**src/rtl/uart_digit_scanner.sv**
```systemverilog
// Digit shift buffer fed by a UART byte stream, time-multiplexed onto a
// common-segment multi-digit 7-segment display with anti-ghosting blanking.
module uart_digit_scanner #(
  parameter int unsigned NUM_DIGITS = 4,
  parameter int unsigned SCAN_DIV   = 12000,
  parameter int unsigned BLANK_CYC  = 16
) (
  input  logic                  clk,
  input  logic                  rst_n,
  input  logic [7:0]            rx_byte,
  input  logic                  rx_valid,
  output logic [6:0]            seg,
  output logic [NUM_DIGITS-1:0] an,
  output logic [7:0]            bad_cnt
);

  localparam int unsigned CntW = $clog2(SCAN_DIV);
  localparam int unsigned IdxW = $clog2(NUM_DIGITS);
  localparam logic [3:0]  Blank = 4'hF;

  logic [3:0]            digits_q [NUM_DIGITS];
  logic [3:0]            digits_d [NUM_DIGITS];
  logic [7:0]            bad_q, bad_d;
  logic [CntW-1:0]       cnt_q, cnt_d;
  logic [IdxW-1:0]       idx_q, idx_d;
  logic [NUM_DIGITS-1:0] an_q, an_d;
  logic [6:0]            seg_q, seg_d;
  logic                  cnt_wrap;
  logic [NUM_DIGITS-1:0] one_hot;

  function automatic logic [6:0] decode(input logic [3:0] d);
    case (d)
      4'd0:    decode = 7'b1111110;
      4'd1:    decode = 7'b0110000;
      4'd2:    decode = 7'b1101101;
      4'd3:    decode = 7'b1111001;
      4'd4:    decode = 7'b0110011;
      4'd5:    decode = 7'b1011011;
      4'd6:    decode = 7'b1011111;
      4'd7:    decode = 7'b1110000;
      4'd8:    decode = 7'b1111111;
      4'd9:    decode = 7'b1111011;
      default: decode = 7'b0000000;
    endcase
  endfunction

  // Byte handling: digits shift in at index 0, backspace shifts back out.
  always_comb begin
    for (int k = 0; k < NUM_DIGITS; k++) digits_d[k] = digits_q[k];
    bad_d = bad_q;
    if (rx_valid) begin
      if (rx_byte >= 8'h30 && rx_byte <= 8'h39) begin
        for (int k = NUM_DIGITS - 1; k >= 1; k--) digits_d[k] = digits_q[k-1];
        digits_d[0] = rx_byte[3:0];
      end else if (rx_byte == 8'h08) begin
        for (int k = 0; k < NUM_DIGITS - 1; k++) digits_d[k] = digits_q[k+1];
        digits_d[NUM_DIGITS-1] = Blank;
      end else if (rx_byte == 8'h43 || rx_byte == 8'h63) begin
        for (int k = 0; k < NUM_DIGITS; k++) digits_d[k] = Blank;
      end else if (bad_q != 8'hFF) begin
        bad_d = bad_q + 8'd1;
      end
    end
  end

  // Scan: anodes stay dark for the first BLANK_CYC cycles of every dwell.
  always_comb begin
    cnt_wrap = (cnt_q == CntW'(SCAN_DIV - 1));
    cnt_d    = cnt_wrap ? '0 : cnt_q + 1'b1;
    idx_d    = idx_q;
    if (cnt_wrap) idx_d = (idx_q == IdxW'(NUM_DIGITS - 1)) ? '0 : idx_q + 1'b1;
    one_hot  = {{(NUM_DIGITS-1){1'b0}}, 1'b1} << idx_q;
    an_d     = (cnt_q < CntW'(BLANK_CYC)) ? '1 : ~one_hot;
    seg_d    = decode(digits_q[idx_q]);
  end

  always_ff @(posedge clk or negedge rst_n) begin
    if (!rst_n) begin
      for (int k = 0; k < NUM_DIGITS; k++) digits_q[k] <= Blank;
      bad_q <= '0;
      cnt_q <= '0;
      idx_q <= '0;
      an_q  <= '1;
      seg_q <= '0;
    end else begin
      for (int k = 0; k < NUM_DIGITS; k++) digits_q[k] <= digits_d[k];
      bad_q <= bad_d;
      cnt_q <= cnt_d;
      idx_q <= idx_d;
      an_q  <= an_d;
      seg_q <= seg_d;
    end
  end

  assign seg     = seg_q;
  assign an      = an_q;
  assign bad_cnt = bad_q;

endmodule

```
**config.mk**
```make
export PLATFORM = ihp-sg13g2
export DESIGN_NAME = uart_digit_scanner
export DESIGN_NICKNAME = d
export VERILOG_FILES = /design/src/rtl/uart_digit_scanner.sv
export SDC_FILE = /design/constraint.sdc
export NUM_CORES = 1
export LEC_CHECK = 0
export ABC_AREA = 1
export BUFFER_PORTS_ARGS = -buffer_cell sg13g2_buf_2
export CAP_MARGIN = 20
export CORE_ASPECT_RATIO = 0.9
export CORE_MARGIN = 30
export CORE_UTILIZATION = 45
export DETAILED_ROUTE_END_ITERATION = 10
export GPL_TIMING_DRIVEN = 0
export PLACE_DENSITY = 0.66
export SYNTH_ARGS = -nofsm -noshare
export SYNTH_HDL_FRONTEND = slang
export SYNTH_SLANG_ARGS = --single-unit
export TNS_END_PERCENT = 20
```
**constraint.sdc**
```tcl
create_clock -name clk -period 1.8 [get_ports clk]
set_input_delay 0.09 -clock clk [delete_from_list [all_inputs] [get_ports clk]]
set_output_delay 0.09 -clock clk [all_outputs]
set_load 0.01 [all_outputs]
```
Yosys cells after proc, flatten, opt, wreduce, memory -nomap -nowiden
Memory sizes are Yosys's and may differ from the RTL's. A register that Yosys moved wholly into a read port is not among the register bits.
Cells that the tools add are included.
{ "totals": {"reg_bits": 44, "latchBits": 0, "ramBits": 0, "rom_bits": 112, "input_bits": 11, "output_inout_bits": 19, "elab_cells": 43, "mem_count": 1} }
{ "classes": {"addsub": 3, "multipliers": 0, "div": 0, "n_lt_le_gt_ge": 4, "eq_ne": 6, "shifts": 1, "n_mux": 9, "bitwise": 5, "reduce_logical": 6} }
{ "memory_table": {"columns": ["memory", "depth", "width", "rd", "rd_clocked_by_memory_dff", "wr", "line", "source"], "rows": [
  ["(name not given)", 16, 7, 1, 1, 0, "32", "case (d)"]
]} }
{ "op_table": {"columns": ["op", "count"], "rows": [
  ["$mux W16", 3],
  ["$eq A8 B7 Y1 const B", 2],
  ["$add A14 B1 Y14 const B", 1],
  ["$eq A14 B14 Y1 const B", 1],
  ["$lt A14 B5 Y1 const B", 1],
  ["$mux W14", 1],
  ["$mux W4", 3],
  ["$add A8 B1 Y8 const B", 1],
  ["$bmux W4 S2", 1],
  ["$eq A8 B4 Y1 const B", 1],
  ["$ge A8 B6 Y1 const B", 1],
  ["$le A8 B6 Y1 const B", 1],
  ["$ne A8 B8 Y1 const B", 1],
  ["$reduce_and A5 Y1", 1],
  ["$not A4 Y4", 1],
  ["$shl A1 B2 Y4 const A", 1],
  ["$ge A3 B3 Y1 const B", 1],
  ["$not A1 Y1", 3],
  ["$not A2 Y3", 1],
  ["$reduce_bool A3 Y1", 1],
  ["$add A2 B1 Y2 const B", 1],
  ["$eq A2 B2 Y1 const B", 1],
  ["$mux W2", 1],
  ["$reduce_and A2 Y1", 1],
  ["3 further kinds", 3]
]} }

Longest topological paths before layout
Gate-level depths: netlist (run 1).
{ "depth": {"word_depth": 5, "depth_mapped": 10, "mapped_depth_nobuf": 10} }

Worst setup path after synthesis (run 1)
Ideal clock, no wire load.
{ "synth_path": {"path_type": "flip-flop to flip-flop", "from": "register bad_q[0], in the netlist bad_cnt[0]", "to": "register bad_q[2], in the netlist bad_cnt[2]", "setup_time_ns": 0.122, "arrival_ns": 1.008, "required_time_ns": 1.678, "path_slack_ns": 0.669, "stages_incl_launch_ff": 11, "path_buffers": 0, "period_less_slack_ns": 1.131, "cell_sequence": "dfrbpq_1 > nand2_1 > nor2_1 > nand2_1 > nor2_1 > nand2_1 > nor2b_1 > nand2_1 > nand2_1 > nor2_1 > xnor2_1"} }
{ "synth_via": {"elab_chain_len": 2, "elab_cells_between_ends": 3, "cone_classes": "1 x add/sub; 1 x eq/ne; 1 x reduce/logical"} }
{ "synth_rtl": {"columns": ["element", "line", "source"], "rows": [
  ["start, declared", "23", "logic [7:0] bad_q, bad_d;"],
  ["start signal, assigned", "80", "bad_q <= '0;"],
  ["start signal, assigned", "87", "bad_q <= bad_d;"],
  ["parallel branches: the longest is 2 deep, another holds $add A8 B1 Y8", null, null]
]} }
Parallel ways; which one is timed is not known.
A chain may end at the register's enable or synchronous reset.

Worst setup path in the final report (run 1)
{ "layout_path": {"from": "register cnt_q[0]", "to": "register cnt_q[13]"} }
{ "layout_via": {"elab_chain_len": 2, "elab_cells_between_ends": 3, "cone_classes": "1 x add/sub; 1 x eq/ne; 1 x mux"} }
{ "layout_rtl": {"columns": ["element", "line", "source"], "rows": [
  ["start, declared", "24", "logic [CntW-1:0] cnt_q, cnt_d;"],
  ["start signal, assigned", "88", "cnt_q <= cnt_d;"],
  ["$add A14 B1 Y14 / $eq A14 B14 Y1 (equally long branches)", "69, 68", null],
  ["$mux W14 (*)", "69", "cnt_d = cnt_wrap ? '0 : cnt_q + 1'b1;"],
  ["net cnt_d[13]", "24", null]
]} }
The timed path passes the listed nets; every way through them passes the cells marked *.

==> results of run 1 <==
==> worst max-delay path, delay by kind of cell (launching register included) <==
kind,cells,cell delay [ns]
flops,1,0.22
simple gates,8,1.03
==> area by class of cell <==
type | count | area [µm²] | area share (%)
inverters | 48 | 261 | 5.19
repair buffers | 43 | 365 | 7.25
plain buffers | 5 | 56.2 | 1.12
clock inverters | 5 | 27.2 | 0.541
flip-flops and latches | 51 | 2500 | 49.7
multi-input cells | 187 | 1690 | 33.6
clock buffers | 9 | 131 | 2.60
==> power by group through the flow <==
stage	clock, mW	sequential [mW]	combinational, mW
after floorplan	0	1.79	0.134
after global placement	0	1.77	0.289
after detailed placement	0	1.78	0.297
after CTS	0.443	1.76	0.300
after global routing	0.476	1.77	0.327
final	0.432	1.76	0.291
==> state kept, by name, indices dropped and copies added (netlist names) <==
signal / flops
cnt_q: 14
seg: 7
digits_q: 16
bad_cnt: 8
idx_q: 2
an: 4
==> metrics by stage <==
| step | hold WS [ns] | cell area (µm²) |
|---|---|---|
| final | 0.0668 | 5030 |
| after global routing | 0.0543 | 5030 |
| after CTS | 0.0537 | 5030 |
| after detailed placement | 0.272 | 4870 |
| after global placement | 0.268 | 4770 |
| after floorplan | 0.187 | 4510 |
==> logic make-up (layout without fill, tap and decap cells) <==
kind of cell | Yosys count | after routing | synth area share, %
AOI/OAI and AO/OA | 48 | 48 | 10.1
xor gates and xnor gates | 14 | 14 | 4.51
buffers and inverters | 53 | 110 | 7.04
DFF | 51 | 51 | 55.4
and+or+nand+nor | 125 | 125 | 23.0
==> path summary, 6_finish.rpt <==
path	endpoint	start
max	cnt_q[13]	cnt_q[0]
min	digits_q[0]	rx_valid
max reg2reg	cnt_q[13]	cnt_q[0]
min reg2reg	cnt_q[2]	cnt_q[2]
max in group asynchronous	cnt_q[1]	rst_n
min in group asynchronous	digits_q[4]	rst_n
==> Yosys cell counts (all sizes together) <==
cell type,count
dfrbpq,51
inv,48
nand2,48
nor2,32
a21oi,22
o21ai,21
xnor2,12
nand3,11
nor3,9
nand2b,8
buf,5
nand4,4
nor2b,4
nor4,4
a21o,3
or2,2
xor2,2
a221oi,1
a22oi,1
and2,1
and3,1
nand3b,1
==> routing by layer <==
layer	vias to the layer above	GRT usage (%)
Metal2	879	9.42
Metal4	0	0
Metal5	-	0
Metal3	0	7.32
Metal1	1074	-
==> flow_metrics.env, run 1 <==
export IMPL_clk_path_buf_depth=2
export IMPL_io_buffer_count=29
export IMPL_fin_ws_ns=0.453
export IMPL_vdd_drop_max_mv=3.96
export IMPL_wire_per_inst_um=21.4
export IMPL_grt_pass1_vias=2080
export IMPL_synth_top_cell_by_area="dfrbpq_1"
export IMPL_final_instance_count_excl_fill=348
export IMPL_synth_seq_cells=51
export IMPL_via_per_inst=5.61
export IMPL_rows=25
export IMPL_worst_pin_slew_ns=0.370
export IMPL_rrSetupSlack_ns=0.45
export IMPL_num_antenna_cells=0
export IMPL_antenna_found_initial=0
export IMPL_wl_metal3_mm=3.71
export IMPL_cts_hold_buf=0
export IMPL_cts_htree_levels=3
export IMPL_p_per_area_mw_per_mm2=493
export IMPL_finalSetupViolations=0
export IMPL_synth_top_area_share_pct=55.4
export IMPL_cp_slowest_cell="nand4_1"
export IMPL_fin_skew_ns=0.00794
export IMPL_final_max_slew_viol_count=0
export IMPL_layout_common_cells="inv_1 (53), dfrbpq_1 (51), nand2_1 (47), nor2_1 (32), buf_2 (31)"
export IMPL_drv_cap=0
export IMPL_nets=356
export IMPL_grt_pass1_wl_mm=12.1
export IMPL_preCtsSetupSlack_ns=0.469
export IMPL_area_growth_pct=11.6
export IMPL_cts_resized=0
export IMPL_post_route_drc_count=0
export IMPL_drt_iter0_drc=71
export IMPL_core_area_mm2=0.00993
export IMPL_grt_max_degree=9
export IMPL_insertion_delay_ns=0.23
export IMPL_ioPinCount=30
export IMPL_hp_class="input port to flop"
export IMPL_p_sw_share_pct=18.1
export IMPL_netlist_area_mm2=0.00451
export IMPL_fin_crit_ns=1.35
export IMPL_path_clk_slew_ns=0.05
export IMPL_route_metal4_wl_um=0
export IMPL_slew_headroom_pct=85.2
export IMPL_rsz0062_at_grt="no"
export IMPL_hold_depth=3
export IMPL_fin_crit_sh_pct=74.8
export IMPL_netlist_top_cells_area="dfrbpq_1 (55%), nand2_1 (7.6%), inv_1 (5.8%)"
export IMPL_p_int_mw=2.03
export IMPL_drt_total_wl_mm=7.46
export IMPL_ys_seq_area_share_pct=55.4
export IMPL_placed_cells=334
export IMPL_wl_metal2_mm=3.75
export IMPL_synthCells=291
export IMPL_cts_root_buf="buf_4"
export IMPL_clock_fmax_mhz=742
export IMPL_p_sw_mw=0.448
export IMPL_fillers=614
export IMPL_cts_made_buffers=9
export IMPL_setup_tns_ns=0
export IMPL_routed_top_layer="Metal3"
export IMPL_yosysWarnings=1
export IMPL_drive_gt1_share_pct=12.9
export IMPL_utilization_pct=50.6
export IMPL_comb_power_share_pct=11.7
export IMPL_hpwl_mm=5.94
export IMPL_power_share_clock_pct=17.4
export IMPL_tap_cells=0
export IMPL_cts_tree="built"
export IMPL_dieHeight_um=155
export IMPL_startpoint_type="flop"
export IMPL_initial_core_util_pct=45.4
export IMPL_crit_chain="nand2_2 > nor3_2 > nand4_1 > nor3_2 > nand3_1 > nand2_1 > nand2_1 > nor2b_1"
export IMPL_firstDrtPassIters=4
export IMPL_syn_nets=302
export IMPL_cts_sinks=51
export IMPL_p_leak_nw=320
export IMPL_die_area_mm2=0.0256
export IMPL_status="complete, no violations"
export IMPL_antenna_left=0
export IMPL_r2r_cells=8
export IMPL_cp_max_fo=5
export IMPL_ys_types=26
export IMPL_worstSetupPathType="flop to flop"
export IMPL_p_seq_share_pct=70.8
export IMPL_cpPeakStageDelay_ns=0.31
export IMPL_gp_congestion=0.523
export IMPL_cp_required_ns=1.91
export IMPL_grt_remaining_overflow=0
export IMPL_hold_viol=0
export IMPL_final_common_cell="inv_1"
export IMPL_cts_setup_buffers=0
export IMPL_p_total_mw=2.48
export IMPL_cp_arrival_ns=1.46
export IMPL_avgSynthCellArea_um2=15.5
export IMPL_drv_fanout=0
export IMPL_vias=1953
export IMPL_end_kind="flop"
export IMPL_die_x_um=166
export IMPL_grt_usage_pct=4.14
(Power assumes the default switching activity.)
==> inputs of run 2 (changes only) <==
- ABC_AREA: 1 -> 0
- clock period: 1.8 -> 1.35 ns (I/O delays scaled with it)
==> flow_metrics.env, run 2 <==
export IMPL_synthCells=244
export IMPL_grt_usage_pct=3.93
export IMPL_hp_class="input port to flop"
export IMPL_rsz0062_at_grt="no"
export IMPL_drt_total_wl_mm=7.27
export IMPL_clk_path_buf_depth=2
export IMPL_largest_register_ffs=16
export IMPL_gp_congestion=0.510
export IMPL_rows=25
export IMPL_post_route_drc_count=0
export IMPL_grt_remaining_overflow=0
export IMPL_fillers=554
export IMPL_ys_seq_area_share_pct=54.3
export IMPL_final_max_slew_viol_count=0
export IMPL_drive_gt1_share_pct=16.2
export IMPL_layout_common_cells="dfrbpq_1 (51), buf_2 (31), inv_1 (26), nand2_1 (22), mux2_1 (17)"
export IMPL_wire_per_inst_um=24.1
export IMPL_preCtsSetupSlack_ns=-0.104
export IMPL_cp_arrival_ns=1.37
export IMPL_final_instance_count_excl_fill=302
export IMPL_ys_types=30
export IMPL_synth_top_area_share_pct=54.3
export IMPL_status="complete, no violations"
export IMPL_clock_fmax_mhz=785
export IMPL_worstSetupPathType="flop to flop"
export IMPL_hold_viol=0
export IMPL_grt_max_degree=9
export IMPL_cp_max_fo=8
export IMPL_netlist_top_cells_area="dfrbpq_1 (54%), mux2_1 (6.7%), xnor2_1 (5.1%)"
export IMPL_yosys_top_cells_count="dfrbpq_1 (51), nand2_1 (22), inv_1 (21)"
export IMPL_ioPinCount=30
export IMPL_cts_tree="built"
export IMPL_drv_cap=0
export IMPL_yosysMostFrequentCell="dfrbpq_1"
export IMPL_drt_iter0_drc=68
export IMPL_io_buffer_count=29
export IMPL_seq_area_mm2=0.00250
export IMPL_die_area_mm2=0.0260
export IMPL_nets=310
export IMPL_avgSynthCellArea_um2=18.8
export IMPL_cts_root_buf="buf_4"
export IMPL_insertion_delay_ns=0.23
export IMPL_path_clk_slew_ns=0.05
export IMPL_fin_crit_sh_pct=94.4
export IMPL_cts_sinks=51
export IMPL_core_area_mm2=0.0100
export IMPL_end_kind="flop"
export IMPL_die_x_um=167
export IMPL_vdd_drop_max_mv=4.16
export IMPL_antenna_found_initial=0
export IMPL_firstDrtPassIters=4
export IMPL_cp_required_ns=1.44
export IMPL_fin_skew_ns=0.00542
export IMPL_num_antenna_cells=0
export IMPL_fin_ws_ns=0.0760
export IMPL_tap_cells=0
export IMPL_cpPeakStageDelay_ns=0.34
export IMPL_initial_core_util_pct=45.9
export IMPL_p_per_area_mw_per_mm2=593
export IMPL_synth_ff_type="dfrbpq_1"
export IMPL_top_register="digits_q"
export IMPL_final_common_cell="dfrbpq_1"
export IMPL_vias=1791
export IMPL_yosysWarnings=1
export IMPL_area_growth_pct=12.0
export IMPL_finalSetupViolations=0
export IMPL_worst_pin_slew_ns=0.236
export IMPL_syn_nets=255
export IMPL_placed_cells=288
export IMPL_cts_made_buffers=9
export IMPL_fin_crit_ns=1.27
export IMPL_synth_top_cell_by_area="dfrbpq_1"
export IMPL_drv_fanout=0
export IMPL_via_per_inst=5.93
export IMPL_synth_seq_cells=51
export IMPL_crit_chain="buf_4 > buf_2 > mux4_1 > inv_1 > nor2_2 > a221oi_1"
export IMPL_multi_input_area_mm2=0.00191
export IMPL_grt_pass1_wl_mm=11.7
export IMPL_dieHeight_um=156
export IMPL_p_leak_nw=331
export IMPL_hpwl_mm=5.48
export IMPL_cts_htree_levels=3
export IMPL_grt_pass1_vias=1904
export IMPL_startpoint_type="flop"
export IMPL_cts_hold_buf=0
export IMPL_netlist_area_mm2=0.00460
export IMPL_antenna_left=0
export IMPL_slew_headroom_pct=90.6
export IMPL_cp_slowest_cell="mux4_1"
-- run 2: cell types whose count changed after synthesis, moves of 8 or more --
cell     previous run  this run
mux2_1              0        17
and2_1              1         9
a21oi_1            22         5
nand2_1            47        22
inv_1              48        21
nor2_1             32        16
-- run 2: worst paths after layout --
| check | endpoint | slack, ns | start | cells after the start |
|---|---|---|---|---|
| min in group asynchronous | digits_q[6] | 0.14 | rst_n | 2 |
| worst min-delay path | bad_cnt[7] | 0.05 | rx_valid | 3 |
| worst min register to register | cnt_q[3] | 0.30 | cnt_q[3] | 1 |
| max in group asynchronous | an[0] | 0.69 | rst_n | 4 |
| worst max-delay path | seg[0] | 0.08 | idx_q[0] | 6 |
| worst max register to register | seg[0] | 0.08 | idx_q[0] | 6 |
-- run 2: worst max-delay path, delay by kind of cell, from the launching register on --
| family | cells | cell delay [ns] |
|---|---|---|
| simple gates | 1 | 0.09 |
| mux | 1 | 0.34 |
| buf+inv | 3 | 0.38 |
| flops | 1 | 0.18 |
| compound gates | 1 | 0.14 |
-- run 2: cell families (layout without fill, tap and decap cells) --
kind of cell / after synthesis / after routing / share of synthesized area, %
XOR/XNOR: 21 / 21 / 6.63
AO/OA/AOI/OAI: 25 / 25 / 5.33
buffers and inverters: 28 / 86 / 4.42
flip-flops: 51 / 51 / 54.3
multiplexers: 21 / 21 / 10.0
AND/OR/NAND/NOR: 98 / 98 / 19.3
-- run 2: repair_timing --
action / in CTS / in global routing
endpoints found under the setup margin: 6 / 5
gates resized for setup: 1 / 4
setup buffers: 0 / 0
cloned: 0 / 0
endpoints found under the hold margin: 0 / 0
-- run 2: power breakdown --
| group | switching (mW) | internal (mW) |
|---|---|---|
| clock | 0.325 | 0.257 |
| sequential | 0.0603 | 2.15 |
| combinational | 0.125 | 0.133 |
-- run 2: final cells by class --
type	count	area share [%]
Sequential cell	51	48.5
Multi-Input combinational cell	165	37.2
Timing Repair Buffer	44	7.29
Clock buffer	9	2.54
Inverter	21	2.22
Buffer	7	1.73
Clock inverter	5	0.529
-- run 2: metrics by stage --
| stage | setup TNS (ns) | util [%] | power, mW | hold slack, ns | cell area [µm²] |
|---|---|---|---|---|---|
| 2_1_floorplan | 0 | - | 2.36 | 0.165 | 4600 |
| 3_3_place_gp | 0 | 48.5 | 2.50 | 0.279 | 4860 |
| 3_5_place_dp | -1.03 | 49.6 | 2.51 | 0.287 | 4970 |
| 4_1_cts | 0 | 51.2 | 3.09 | 0.0448 | 5130 |
| 5_1_grt | 0 | 51.4 | 3.17 | 0.0679 | 5150 |
| 6_report | 0 | 51.4 | 3.05 | 0.0535 | 5150 |
-- run 2: per-layer routing --
layer / GRT usage (%) / wire (µm) / up-vias / share of wire [%]
Metal1: - / - / 985 / -
Metal3: 6.49 / 3430 / 13 / 47
Metal2: 9.60 / 3750 / 791 / 52
Metal4: 0 / 76 / 2 / 1.0
Metal5: 0 / 5 / - / 0.069
